===== config.mk =====
export PLATFORM = ihp-sg13g2
export DESIGN_NAME = operand_stage
export DESIGN_NICKNAME = d
export VERILOG_FILES = /design/src/rtl/operand_stage.sv
export SDC_FILE = /design/constraint.sdc
export NUM_CORES = 1
export LEC_CHECK = 0
export BUFFER_PORTS_ARGS = -buffer_cell sg13g2_buf_2
export CORE_MARGIN = 18
export CORE_UTILIZATION = 30
export DETAILED_ROUTE_END_ITERATION = 10
export GPL_ROUTABILITY_DRIVEN = 1
export GPL_TIMING_DRIVEN = 0
export SLEW_MARGIN = 5
export SYNTH_ARGS = -nofsm -noshare
export SYNTH_HDL_FRONTEND = slang
export SYNTH_SLANG_ARGS = --single-unit

===== constraint.sdc =====
create_clock -name clk -period 1.7 [get_ports clk]
set_input_delay 0.085 -clock clk [delete_from_list [all_inputs] [get_ports clk]]
set_output_delay 0.085 -clock clk [all_outputs]
set_load 0.02 [all_outputs]

===== src/rtl/operand_stage.sv =====
// Operand fetch stage: reads the register file, tracks in-flight destinations in a
// scoreboard, bypasses same-cycle writeback data and hands a registered operand bundle downstream.
module operand_stage #(
    parameter bit embedded = 1'b1,
    localparam int unsigned RADDR_W = embedded ? 4 : 5,
    localparam int unsigned NREG    = 1 << RADDR_W
) (
    input  logic               clk,
    input  logic               rst_n,

    input  logic               InValid,
    output logic               InReady,
    input  logic [RADDR_W-1:0] InRs1Addr,
    input  logic [RADDR_W-1:0] InRs2Addr,
    input  logic [RADDR_W-1:0] InRdAddr,

    output logic [RADDR_W-1:0] Rs1Addr,
    output logic [RADDR_W-1:0] Rs2Addr,
    input  logic [31:0]        Rs1Data,
    input  logic [31:0]        Rs2Data,
    output logic [RADDR_W-1:0] RdAddr,
    output logic [31:0]        RdData,

    input  logic               WbValid,
    input  logic [RADDR_W-1:0] WbAddr,
    input  logic [31:0]        WbData,

    output logic               OutValid,
    input  logic               OutReady,
    output logic [31:0]        OutRs1Data,
    output logic [31:0]        OutRs2Data,
    output logic [RADDR_W-1:0] OutRdAddr
);

    logic [NREG-1:0]    pending_q,  pending_d;
    logic               out_valid_q, out_valid_d;
    logic [31:0]        out_rs1_q,  out_rs1_d;
    logic [31:0]        out_rs2_q,  out_rs2_d;
    logic [RADDR_W-1:0] out_rd_q,   out_rd_d;

    logic               rs1_hz, rs2_hz, rd_hz;
    logic               in_ready, issue, wb_hit;
    logic [31:0]        rs1_op, rs2_op;

    // Register file ports are pass-through; writeback owns the write port every cycle.
    assign Rs1Addr = InRs1Addr;
    assign Rs2Addr = InRs2Addr;
    assign RdAddr  = WbValid ? WbAddr : '0;
    assign RdData  = WbData;

    // Hazard detection, issue decision and operand bypass.
    always_comb begin
        rs1_hz = (InRs1Addr != '0) && pending_q[InRs1Addr] && !(WbValid && (WbAddr == InRs1Addr));
        rs2_hz = (InRs2Addr != '0) && pending_q[InRs2Addr] && !(WbValid && (WbAddr == InRs2Addr));
        rd_hz  = (InRdAddr  != '0) && pending_q[InRdAddr]  && !(WbValid && (WbAddr == InRdAddr));

        in_ready = (!out_valid_q || OutReady) && !rs1_hz && !rs2_hz && !rd_hz;
        issue    = InValid && in_ready;
        wb_hit   = WbValid && (WbAddr != '0);

        rs1_op = '0;
        if (InRs1Addr != '0) begin
            rs1_op = (WbValid && (WbAddr == InRs1Addr)) ? WbData : Rs1Data;
        end
        rs2_op = '0;
        if (InRs2Addr != '0) begin
            rs2_op = (WbValid && (WbAddr == InRs2Addr)) ? WbData : Rs2Data;
        end
    end

    assign InReady = in_ready;

    // Next-state for scoreboard and output bundle; an issue's set overrides a same-register clear.
    always_comb begin
        pending_d   = pending_q;
        out_valid_d = out_valid_q && !OutReady;
        out_rs1_d   = out_rs1_q;
        out_rs2_d   = out_rs2_q;
        out_rd_d    = out_rd_q;

        if (wb_hit) begin
            pending_d[WbAddr] = 1'b0;
        end
        if (issue) begin
            if (InRdAddr != '0) begin
                pending_d[InRdAddr] = 1'b1;
            end
            out_valid_d = 1'b1;
            out_rs1_d   = rs1_op;
            out_rs2_d   = rs2_op;
            out_rd_d    = InRdAddr;
        end
        pending_d[0] = 1'b0;
    end

    always_ff @(posedge clk) begin
        if (!rst_n) begin
            pending_q   <= '0;
            out_valid_q <= 1'b0;
            out_rs1_q   <= '0;
            out_rs2_q   <= '0;
            out_rd_q    <= '0;
        end else begin
            pending_q   <= pending_d;
            out_valid_q <= out_valid_d;
            out_rs1_q   <= out_rs1_d;
            out_rs2_q   <= out_rs2_d;
            out_rd_q    <= out_rd_d;
        end
    end

    assign OutValid   = out_valid_q;
    assign OutRs1Data = out_rs1_q;
    assign OutRs2Data = out_rs2_q;
    assign OutRdAddr  = out_rd_q;

endmodule


# After elaboration in Yosys (flattened, before gate mapping)
# Index checks and enable logic that the tools add are counted.
# W data, S select, Z words.
totals:
  regBits: 85
  output_inout_bits: 114
  elab_cells: 67
op_classes:
  n_reduce_logical: 30
  n_eq_ne: 3
  mux: 19
  n_bitwise: 3
  order_cmp: 6
op_table:
  columns: ["op", "count"]
  rows:
  - ["$mux W32", 4]
  - ["$mux W16", 3]
  - ["$lt A4 B5 Y1 const B", 4]
  - ["$logic_and A1 B1 Y1", 17]
  - ["$and A16 B16 Y16", 1]
  - ["$not A16 Y16", 1]
  - ["$or A16 B16 Y16", 1]
  - ["$reduce_bool A4 Y1", 4]
  - ["$bmux W1 S4", 3]
  - ["$eq A4 B4 Y1", 3]
  - ["$demux W1 S4", 2]
  - ["$ge A4 B1 Y1 const B", 2]
  - ["$logic_not A1 Y1", 8]
  - ["$mux W1", 6]
  - ["$mux W4", 1]
  - ["$logic_or A1 B1 Y1", 1]

# Logic depth before layout (Yosys ltp)
# Gate-level depths: netlist of run 1.
logic_depth:
  word_depth: 10
  mapped_depth: 11

# Worst setup path before layout of run 1
# OpenSTA, ideal clock, no wires.
synth_path:
  path_type: "in2reg"
  from: "in InRs1Addr[2]"
  to: "reg out_rs1_q[27] (netlist: OutRs1Data[27])"
  path_stages: 10
  setup_time_ns: 0.118
  arrival_ns: 1.210
  path_buffers: 4
  setup_slack_ns: 0.373
  cell_sequence: "buf_4 mux4_1 o21ai_1 o21ai_1 a221oi_1 nand3_1 buf_4 buf_16 buf_8 mux2_1"
synth_between:
  elab_chain_cells: 9
synth_lines:
  columns: ["element", "line", "rtl"]
  rows:
  - ["start: declaration", "13", "input logic [RADDR_W-1:0] InRs1Addr,"]
  - ["$bmux W1 S4 / $eq A4 B4 Y1 (equally long branches)", "53, 63", null]
  - ["$mux W1 (not written as such) / $logic_and A1 B1 Y1 (equally long branches)", "53, 63", null]
  - ["$logic_and A1 B1 Y1 / $logic_not A1 Y1 (equally long branches)", "53", "rs1_hz = (InRs1Addr != '0) && pending_q[InRs1Addr] && !(WbValid && (WbAddr == InRs1Addr));"]
  - ["$logic_and A1 B1 Y1", "53", null]
  - ["$logic_not A1 Y1", "57", "in_ready = (!out_valid_q || OutReady) && !rs1_hz && !rs2_hz && !rd_hz;"]
  - ["$logic_and A1 B1 Y1 (3 in series)", "57", null]
  - ["$logic_and A1 B1 Y1", "58", "issue = InValid && in_ready;"]
  - ["end signal: assignment", "106", "out_rs1_q <= out_rs1_d;"]
  - ["end: declaration", "37", "logic [31:0] out_rs1_q, out_rs1_d;"]
# Several ways; a longest one is shown, not always the timed one. The select of a mux whose other input is x is not followed.
# A chain may end at the register's enable or synchronous reset.

# Final worst setup path of run 1
layout_path:
  from: "in InRdAddr[1]"
  to: "reg out_rs1_q[29] (netlist: OutRs1Data[29])"
layout_between:
  elab_chain_cells: 7
layout_lines:
  columns: ["element", "line", "rtl"]
  rows:
  - ["start: declaration", "15", "input logic [RADDR_W-1:0] InRdAddr,"]
  - ["$bmux W1 S4 / $eq A4 B4 Y1 (equally long branches)", "55", "rd_hz = (InRdAddr != '0) && pending_q[InRdAddr] && !(WbValid && (WbAddr == InRdAddr));"]
  - ["$mux W1 (not written as such) / $logic_and A1 B1 Y1 (equally long branches)", "55", null]
  - ["$logic_and A1 B1 Y1 / $logic_not A1 Y1 (equally long branches)", "55", null]
  - ["$logic_and A1 B1 Y1 (*)", "55", null]
  - ["$logic_not A1 Y1 (*)", "57", null]
  - ["$logic_and A1 B1 Y1 (*)", "57", null]
  - ["$logic_and A1 B1 Y1 (*)", "58", null]
# Every way passes the cells marked *; elsewhere a longest branch is shown, timed or not. The select of a mux whose other input is x is not followed.

==> results of run 1 <==
==> through the flow <==
step | total power, mW | instance area, sq um | std cells
after detailed placement | 3.79 | 13200 | 1015
final | 5.98 | 14500 | 1059
after floorplan | 3.42 | 10900 | 755
after global routing | 6.20 | 14500 | 1059
after global placement | 3.75 | 12900 | 972
after CTS | 5.98 | 14100 | 1046
==> registers in the layout (all words and copies together), names as in the netlist <==
name        cells
OutRs1Data     32
pending_q      15
OutRdAddr       4
OutRs2Data     32
OutValid        1
==> what timing repair did <==
| action | CTS | global route |
|---|---|---|
| pin swaps | 4 | 10 |
| endpoints found under the setup margin | 62 | 64 |
| setup buffers | 1 | 13 |
| endpoints found under the hold margin | 1 | 0 |
| hold buffers | 1 | 0 |
| gates resized for setup | 26 | 21 |
==> where the power goes <==
part / internal [mW] / switching, mW / total [mW]
combinational: 0.503 / 0.481 / 0.984
sequential: 2.82 / 0.0346 / 2.86
clock: 1.43 / 0.710 / 2.14
==> metal layers <==
metal / wire length, um / global-route usage / up-vias
Metal2: 16400 / 0.202 / 2497
Metal3: 13600 / 0.131 / 121
Metal5: 0 / 0 / -
Metal1: - / - / 2967
Metal4: 657 / 0.000900 / 0
==> path summary, 6_finish.rpt <==
check | cells after the start | from | endpoint | slack [ns]
worst max-delay path | 14 | InRdAddr[1] | OutRs1Data[29] | 0.08
worst min-delay path | 4 | WbAddr[0] | pending_q[15] | 0.06
worst max register to register | 12 | pending_q[6] | OutRs1Data[29] | 0.10
worst min register to register | 2 | pending_q[7] | pending_q[7] | 0.31
==> synthesized netlist by cell type <==
library cell | n | area, sq um
a21oi_1 | 66 | 599
a221oi_1 | 4 | 58.1
a22oi_1 | 4 | 43.4
and2_1 | 82 | 744
and3_1 | 1 | 12.7
buf_1 | 81 | 588
buf_16 | 5 | 227
buf_2 | 3 | 27.2
buf_4 | 11 | 160
buf_8 | 3 | 70.8
dfrbpq_1 | 84 | 4120
inv_1 | 6 | 32.7
mux2_1 | 75 | 1360
mux4_1 | 7 | 267
nand2_1 | 138 | 1000
nand2b_1 | 3 | 27.2
nand3_1 | 36 | 327
nand4_1 | 4 | 43.5
nor2_1 | 6 | 43.5
nor2b_1 | 13 | 118
nor3_1 | 4 | 36.3
nor3_2 | 2 | 32.7
nor4_1 | 2 | 21.8
o21ai_1 | 19 | 172
tiehi | 1 | 7.26
xnor2_1 | 3 | 43.5
xor2_1 | 9 | 131
==> layout make-up <==
class	count	area (sq um)
Buffer	103	1070
Clock buffer	17	749
Clock inverter	12	65.3
Fill cell	2107	19100
Inverter	6	32.7
Multi-Input combinational cell	478	5080
Sequential cell	84	4140
Tie cell	84	610
Timing Repair Buffer	275	2710
==> cell families after synthesis <==
kind of cell    after synthesis
flops                        84
mux                          82
compound gates               93
buf+inv                     109
xor+xnor                     12
other cells                   1
simple gates                291
==> worst register-to-register path, stage delays in order (launching register included) <==
cell	delay [ns]
dfrbpq_2	0.19
buf_1	0.08
mux2_1	0.11
a221oi_1	0.15
a21oi_1	0.07
o21ai_1	0.16
nand3_1	0.14
buf_4	0.12
buf_16	0.07
buf_16	0.08
buf_8	0.09
buf_8	0.08
mux2_1	0.13
==> flow_summary.json, run 1 <==
{
  "power_leakage_nw": 1280,
  "num_vias": 5585,
  "synth-seq-area-share": 0.399,
  "cp-end-kind": "register",
  "post_drt_wl_per_cell_um": 28.9,
  "worstSetupPathType": "in -> reg",
  "slowest_stage": "buf_1",
  "worst_pin_slew_ns": 0.278,
  "synth_comb_area_leader": "simple AND/OR/NAND/NOR gates",
  "dp_hpwl_um": 25200,
  "final_common_cell": "buf_2",
  "worst_setup_path_start_kind": "input pin",
  "holdWs_ns": 0.0583,
  "synth.area.mux_share": 0.158,
  "finalSetupTns_ns": 0,
  "required_ns": 1.88,
  "nets": 1166,
  "cts_buffer_depth": 2,
  "grt_max_degree": 17,
  "relSlewSlack": 0.889,
  "drv_fanout": 1,
  "hold_viol": 0,
  "drt_wl_total_um": 30600,
  "skew_ns": 0.00763,
  "drtPass1Iterations": 4,
  "area_growth_pct": 40.3,
  "path_cells": "buf_2 -> buf_4 -> buf_1 -> mux2_1 -> a22oi_1 -> a21oi_1 -> o21ai_1 -> nand3_1 -> buf_4 -> buf_16 -> buf_16 -> buf_8 -> buf_8 -> mux2_1",
  "overflow": 0,
  "setup_viol": 0,
  "gp_congestion": 0.519,
  "timing.max_cap.violations": 0,
  "worstPathMaxFanout": 8,
  "power_density_nw_per_um2": 414,
  "grt_usage": 0.0817,
  "status": "finished, violations left",
  "synth_seq_cells": 84,
  "ant_nets": 0,
  "taps": 0,
  "clock_latency_ns": 0.30,
  "drive_gt1_frac": 0.267,
  "ys_warn_count": 1,
  "dpl_worst_slack_ns": -0.825,
  "clock.fmax_mhz": 619,
  "fin_ws_ns": 0.0832,
  "finalCritPeriodShare": 0.951,
  "drt_iter0_drc": 272,
  "synth_xor_area_frac": 0.0169,
  "cts_buffers": 17,
  "critPathArrivalTime_ns": 1.79,
  "grt_pass1_wl_um": 43900,
  "synth_simple_gate_area_frac": 0.234,
  "clk_pin_slew_ns": 0.03,
  "cts_tree": "done",
  "critPathTopFamily": "buffers and inverters",
  "grt_pass1_vias": 5712,
  "yosysUniqueCellTypes": 27,
  "most-common-layout-cells": "buf_2 (220), nand2_1 (138), buf_1 (125)",
  "timing.critical_path.slowest_cell_delay_ns": 0.21,
  "syn_area_per_cell_sq_um": 15.3,
  "synth-compound-area-share": 0.0846,
  "violations": "fanout limit",
  "finalCriticalPeriod_ns": 1.62,
  "rsz0062_at_grt": "true",
  "drcViolationCount": 0,
  "cts-root-buf": "buf_8",
  "path_buf_inv": 8,
  "syn_area_sq_um": 10300,
  "initial_core_util": 0.307,
  "hp-class": "in -> reg",
  "netlist_instances": 672,
  "htreeDepth": 4,
  "final_util": 0.431,
  "antennaDiodeCount": 0,
  "core_sq_um": 33500,
  "antenna_found_initial": 0,
  "die_h_um": 221,
  "fp.dieW_um": 221,
  "io_buffers": 217,
  "io-pin-count": 231,
  "peakVddDrop_v": 0.0116,
  "clock-sinks": 84,
  "avgViaCountPerCell": 5.27,
  "timing.final.max_slew_violations": 0,
  "rows": 48,
  "dieArea_sq_um": 49000
}
(Power assumes the default switching activity.)
==> inputs of run 2 (changes only) <==
==> constraint.sdc (replaced) <==
create_clock -name clk -period 1.7 [get_ports clk]
set_input_delay 0.17 -clock clk [delete_from_list [all_inputs] [get_ports clk]]
set_output_delay 0.17 -clock clk [all_outputs]
set_load 0.02 [all_outputs]
==> run 2 against run 1 <==
The run still ends with fanout limit unresolved. Clock power about the same. Count of clock-buffer cells in the layout unchanged. Non-clock buffer count decreased by 1. Fmax increased by 0.47%. Largest cell class unchanged. Sequential cell count unchanged. First-iteration DRC count increased by 22%. Register-to-register slack about the same. Via count decreased by 0.27%.
==> flow_summary.json, run 2 (synthesis gave the netlist of run 1 again) <==
{
  "timing.final.max_slew_violations": 0,
  "power_leakage_nw": 1280,
  "timing.max_cap.violations": 0,
  "most-common-layout-cells": "buf_2 (222), nand2_1 (138), buf_1 (123)",
  "drcViolationCount": 0,
  "overflow": 0,
  "path_buf_inv": 8,
  "status": "finished, violations left",
  "cts_tree": "done",
  "final_common_cell": "buf_2",
  "power.internal_mw": 4.75,
  "violations": "fanout limit",
  "taps": 0,
  "relSlewSlack": 0.892,
  "clock_latency_ns": 0.30,
  "initial_core_util": 0.307,
  "htreeDepth": 4,
  "cts_buffers": 17,
  "drt_iter0_drc": 331,
  "critPathTopFamily": "buffers and inverters",
  "multiInputGateArea_sq_um": 5080,
  "worstPathMaxFanout": 8,
  "clk_pin_slew_ns": 0.03,
  "gr-usage-metal4": 0.000900,
  "grt_pass1_wl_um": 43800,
  "worstSetupPathType": "in -> reg",
  "skew_ns": 0.00691,
  "switching_power_mw": 1.22,
  "num_vias": 5570,
  "post_drt_wl_per_cell_um": 28.9,
  "seq_area_sq_um": 4140,
  "core_sq_um": 33500,
  "clock-sinks": 84,
  "peakVddDrop_v": 0.0116,
  "power_frac_comb": 0.164,
  "drv_fanout": 1,
  "cts-root-buf": "buf_8",
  "slowest_stage": "mux2_1",
  "cts_buffer_depth": 2,
  "antenna_found_initial": 0,
  "avgViaCountPerCell": 5.26,
  "io-pin-count": 231,
  "hp-class": "in -> reg",
  "path_cells": "buf_2 -> buf_4 -> buf_2 -> mux2_1 -> a22oi_1 -> a21oi_1 -> o21ai_1 -> nand3_1 -> buf_4 -> buf_16 -> buf_16 -> buf_8 -> buf_8 -> mux2_1",
  "dieArea_sq_um": 49000,
  "drt_wl_total_um": 30600,
  "clock.fmax_mhz": 621,
  "pwr-share-seq": 0.478,
  "critPathArrivalTime_ns": 1.79,
  "power_density_nw_per_um2": 414,
  "top_usage_layer": "Metal2",
  "fp.dieW_um": 221,
  "die_h_um": 221,
  "antennaDiodeCount": 0,
  "placed_area_sq_um": 13200,
  "cp-end-kind": "register",
  "dp_hpwl_um": 25200,
  "worst_setup_path_start_kind": "input pin",
  "fillers": 2112,
  "use_metal3": 0.131,
  "gp_congestion": 0.519,
  "area_growth_pct": 40.2,
  "p_sw_frac": 0.205,
  "grt_max_degree": 17,
  "rsz0062_at_grt": "true",
  "p_clk_frac": 0.358,
  "dp.cells": 1015,
  "finalSetupTns_ns": 0,
  "io_buffers": 217,
  "grtUsagemetal2": 0.202,
  "finalNonFillerCells": 1058,
  "worst_pin_slew_ns": 0.270,
  "hold_viol": 0,
  "grt_usage": 0.0816,
  "final_area_sq_um": 14400,
  "finalCriticalPeriod_ns": 1.61,
  "required_ns": 1.88,
  "nets": 1165,
  "rows": 48,
  "setup_viol": 0,
  "finalCritPeriodShare": 0.947,
  "drtPass1Iterations": 4,
  "power_mw": 5.98,
  "timing.critical_path.slowest_cell_delay_ns": 0.19,
  "grt_pass1_vias": 5704,
  "drive_gt1_frac": 0.269,
  "ant_nets": 0
}
==> run 2: cell types whose count changed in the layout (fill, tap and decap cells not counted) <==
cell | before | now
dlygate4sd3_1 | 1 | 0
buf_2 | 220 | 222
buf_1 | 125 | 123
==> run 2: final cells by class <==
cell class	instances	area share
multi-input combinational	478	0.352
clock buffer	17	0.0519
inverter	6	0.00226
sequential	84	0.286
timing repair buffer	274	0.187
tie	84	0.0422
clock inverter	12	0.00452
buffer	103	0.0742
==> run 2: worst min-delay path: stages <==
cell and delay [ns]:
buf_2 0.06, nand2b_1 0.07, a21oi_1 0.05
==> run 2: path summary, 6_finish.rpt <==
| check | startpoint | end | slack [ns] | depth (start not counted) |
|---|---|---|---|---|
| worst min register to register | pending_q[7] | pending_q[7] | 0.31 | 2 |
| worst max-delay path | InRdAddr[1] | OutRs1Data[29] | 0.09 | 14 |
| worst min-delay path | OutReady | OutValid | 0.09 | 3 |
| worst max register to register | pending_q[6] | OutRs1Data[29] | 0.10 | 12 |
==> run 2: layer usage <==
layer | vias up | routed length, um
Metal1 | 2961 | -
Metal2 | 2482 | 16200
Metal3 | 127 | 13600
Metal4 | 0 | 738
Metal5 | - | 0
==> run 2: what timing repair did <==
item | in CTS | in global routing
hold buffers | 0 | 0
setup endpoints to repair | 65 | 64
gates resized for setup | 28 | 21
setup buffers | 1 | 13
pin swaps | 4 | 10
==> run 2: stage by stage <==
| step | worst slack, ns | hold slack, ns | util |
|---|---|---|---|
| 6_report | 0.0907 | 0.0866 | 0.431 |
| 5_1_grt | -0.0431 | 0.0614 | 0.431 |
| 4_1_cts | 0.0198 | 0.0580 | 0.421 |
| 3_5_place_dp | -0.910 | 0.304 | 0.393 |
| 3_3_place_gp | -0.00180 | 0.299 | 0.384 |
| 2_1_floorplan | 0.288 | 0.286 | - |
==> run 2: power by group through the flow <==
stage	registers, mW	clock network (mW)	logic, mW
floorplan	2.93	0	0.489
global placement	2.88	0	0.872
detailed placement	2.88	0	0.912
CTS	2.86	2.20	0.928
global route	2.86	2.28	1.06
finish	2.86	2.14	0.983
==> inputs of run 3 (changes only) <==
--- a/config.mk
+++ b/config.mk
@@ -8,6 +8,7 @@
 export BUFFER_PORTS_ARGS = -buffer_cell sg13g2_buf_2
 export CORE_MARGIN = 18
 export CORE_UTILIZATION = 30
+export CTS_BUF_LIST = sg13g2_buf_2
 export DETAILED_ROUTE_END_ITERATION = 10
 export GPL_ROUTABILITY_DRIVEN = 1
 export GPL_TIMING_DRIVEN = 0
==> run 3 against run 2 <==
Via count grew 0.50%. Highest routed layer is now Metal5. The run still ends with fanout limit unresolved. Combinational power down 0.7%. First-iteration DRC count rose by 1.8%. Wire length is 0.18% higher. Largest power group unchanged. Sequential cell count did not move.
==> flow_summary.json, run 3 (synthesis gave the netlist of run 1 again) <==
{
  "clk_pin_slew_ns": 0.08,
  "r2r_setup_slack_ns": 0.09,
  "timing.final.max_slew_violations": 0,
  "grt_pass1_wl_um": 43700,
  "hold_path_end": "pending_q[15]",
  "grt_usage": 0.0812,
  "cts_tree": "done",
  "rsz0062_at_grt": "true",
  "worstPathMaxFanout": 8,
  "final_util": 0.414,
  "p_sw_frac": 0.227,
  "drv_fanout": 1,
  "num_vias": 5598,
  "grt_max_degree": 17,
  "violations": "fanout limit",
  "drt_iter0_drc": 337,
  "drtPass1Iterations": 4,
  "avgViaCountPerCell": 5.25,
  "whs_path_depth": 4,
  "nets": 1173,
  "rows": 48,
  "final_common_cell": "buf_2",
  "overflow": 0,
  "cts-root-buf": "buf_2",
  "antennaDiodeCount": 0,
  "initial_core_util": 0.307,
  "dieArea_sq_um": 49000,
  "timing.max_cap.violations": 0,
  "htreeDepth": 4,
  "status": "finished, violations left",
  "hp-class": "in -> reg",
  "cts_buffers": 17,
  "power_density_nw_per_um2": 326,
  "required_ns": 1.93,
  "power.internal_mw": 3.50,
  "most-common-layout-cells": "buf_2 (240), nand2_1 (138), buf_1 (130)",
  "drcViolationCount": 0,
  "clock.fmax_mhz": 617,
  "switching_power_mw": 1.03,
  "cts_buffer_depth": 2,
  "critPathArrivalTime_ns": 1.85,
  "worst_setup_path_start_kind": "input pin",
  "pwr-share-seq": 0.623,
  "taps": 0,
  "skew_ns": 0.0177,
  "clock-sinks": 84,
  "antenna_found_initial": 0,
  "grt_pass1_vias": 5728,
  "clock_latency_ns": 0.37,
  "hold_viol": 0,
  "placed_area_sq_um": 13200,
  "final_area_sq_um": 13900,
  "fp.dieW_um": 221,
  "power_frac_comb": 0.216,
  "finalCritPeriodShare": 0.954,
  "worstSetupPathType": "in -> reg",
  "setup_viol": 0,
  "peakVddDrop_v": 0.00773,
  "cp-end-kind": "register",
  "ant_nets": 0,
  "p_clk_frac": 0.162,
  "relSlewSlack": 0.896,
  "io_buffers": 217,
  "die_h_um": 221,
  "gp_congestion": 0.519,
  "dp_hpwl_um": 25200,
  "r2r-start": "pending_q[7]",
  "post_drt_wl_per_cell_um": 28.7,
  "core_sq_um": 33500,
  "io-pin-count": 231,
  "drt_wl_total_um": 30600,
  "drive_gt1_frac": 0.264,
  "worst_pin_slew_ns": 0.260,
  "power_leakage_nw": 1290,
  "r2r-end": "OutRs1Data[5]",
  "area_growth_pct": 34.5,
  "hold_start": "WbAddr[0]",
  "finalCriticalPeriod_ns": 1.62,
  "reg2reg_depth": 12
}
run 3: changes by cell type in the layout (fill, tap and decap cells not counted), sizes merged:
cell / previous run / this run
dlygate4sd3: 0 / 1
buf: 394 / 401
run 3: cell type report:
cell class	count	area, sq um
fillers	2165	19700
clock inverters	12	65.3
plain buffers	103	1070
clock buffers	17	154
repair buffers	282	2720
flip-flops and latches	84	4130
inverters	6	32.7
tie cells	84	610
multi-input cells	478	5080
run 3: power groups by stage:
stage	Clock, mW	Combinational (mW)	Sequential (mW)
3_3_place_gp	0	0.872	2.88
5_1_grt	0.853	1.05	2.82
4_1_cts	0.778	0.935	2.81
3_5_place_dp	0	0.912	2.88
6_report	0.731	0.976	2.82
2_1_floorplan	0	0.489	2.93
run 3: metal layers:
layer   GRT usage  routed length [um]  up-vias
Metal1          -                   -     2967
Metal2      0.200               16300     2509
Metal3      0.131               13700      120
Metal4   0.000720                 641        2
Metal5          0                  16        -
run 3: through the flow:
step	setup TNS, ns	instances	hold slack [ns]	setup slack [ns]	total power, mW
6_report	0	1066	0.0711	0.0790	4.52
5_1_grt	-1.18	1066	0.00112	-0.0567	4.72
4_1_cts	0	1052	0.0263	0.00988	4.53
3_5_place_dp	-54.57	1015	0.304	-0.910	3.79
3_3_place_gp	-0.00427	972	0.299	-0.00180	3.75
2_1_floorplan	0	755	0.286	0.288	3.42
run 3: worst max path at each step:
stage	startpoint	to	slack (ns)	cells after the start
final	InRdAddr[1]	OutRs1Data[5]	0.08	14
after global placement	InRdAddr[1]	OutRs1Data[23]	-0.002	11
after detailed placement	InRdAddr[1]	OutRs1Data[5]	-0.91	14
after floorplan	InRs1Addr[2]	OutRs1Data[27]	0.29	10
after CTS	pending_q[3]	OutRs1Data[11]	0.01	11
after global routing	pending_q[6]	OutRs1Data[11]	-0.06	11
run 3: worst max-delay path, cell delays in order:
cell     delay [ns]
buf_2          0.11
buf_4          0.13
buf_1          0.21
mux2_1         0.21
a22oi_1        0.07
a21oi_1        0.09
o21ai_1        0.15
nand3_1        0.14
buf_4          0.12
buf_16         0.07
buf_16         0.08
buf_16         0.08
buf_16         0.08
mux2_1         0.13
run 3: timing repair:
item	in CTS	in global routing
hold endpoints to repair	1	0
hold buffers	1	0
endpoints found under the setup margin	65	65
gates resized for setup	26	16
setup buffers	7	14
pin swaps	4	12
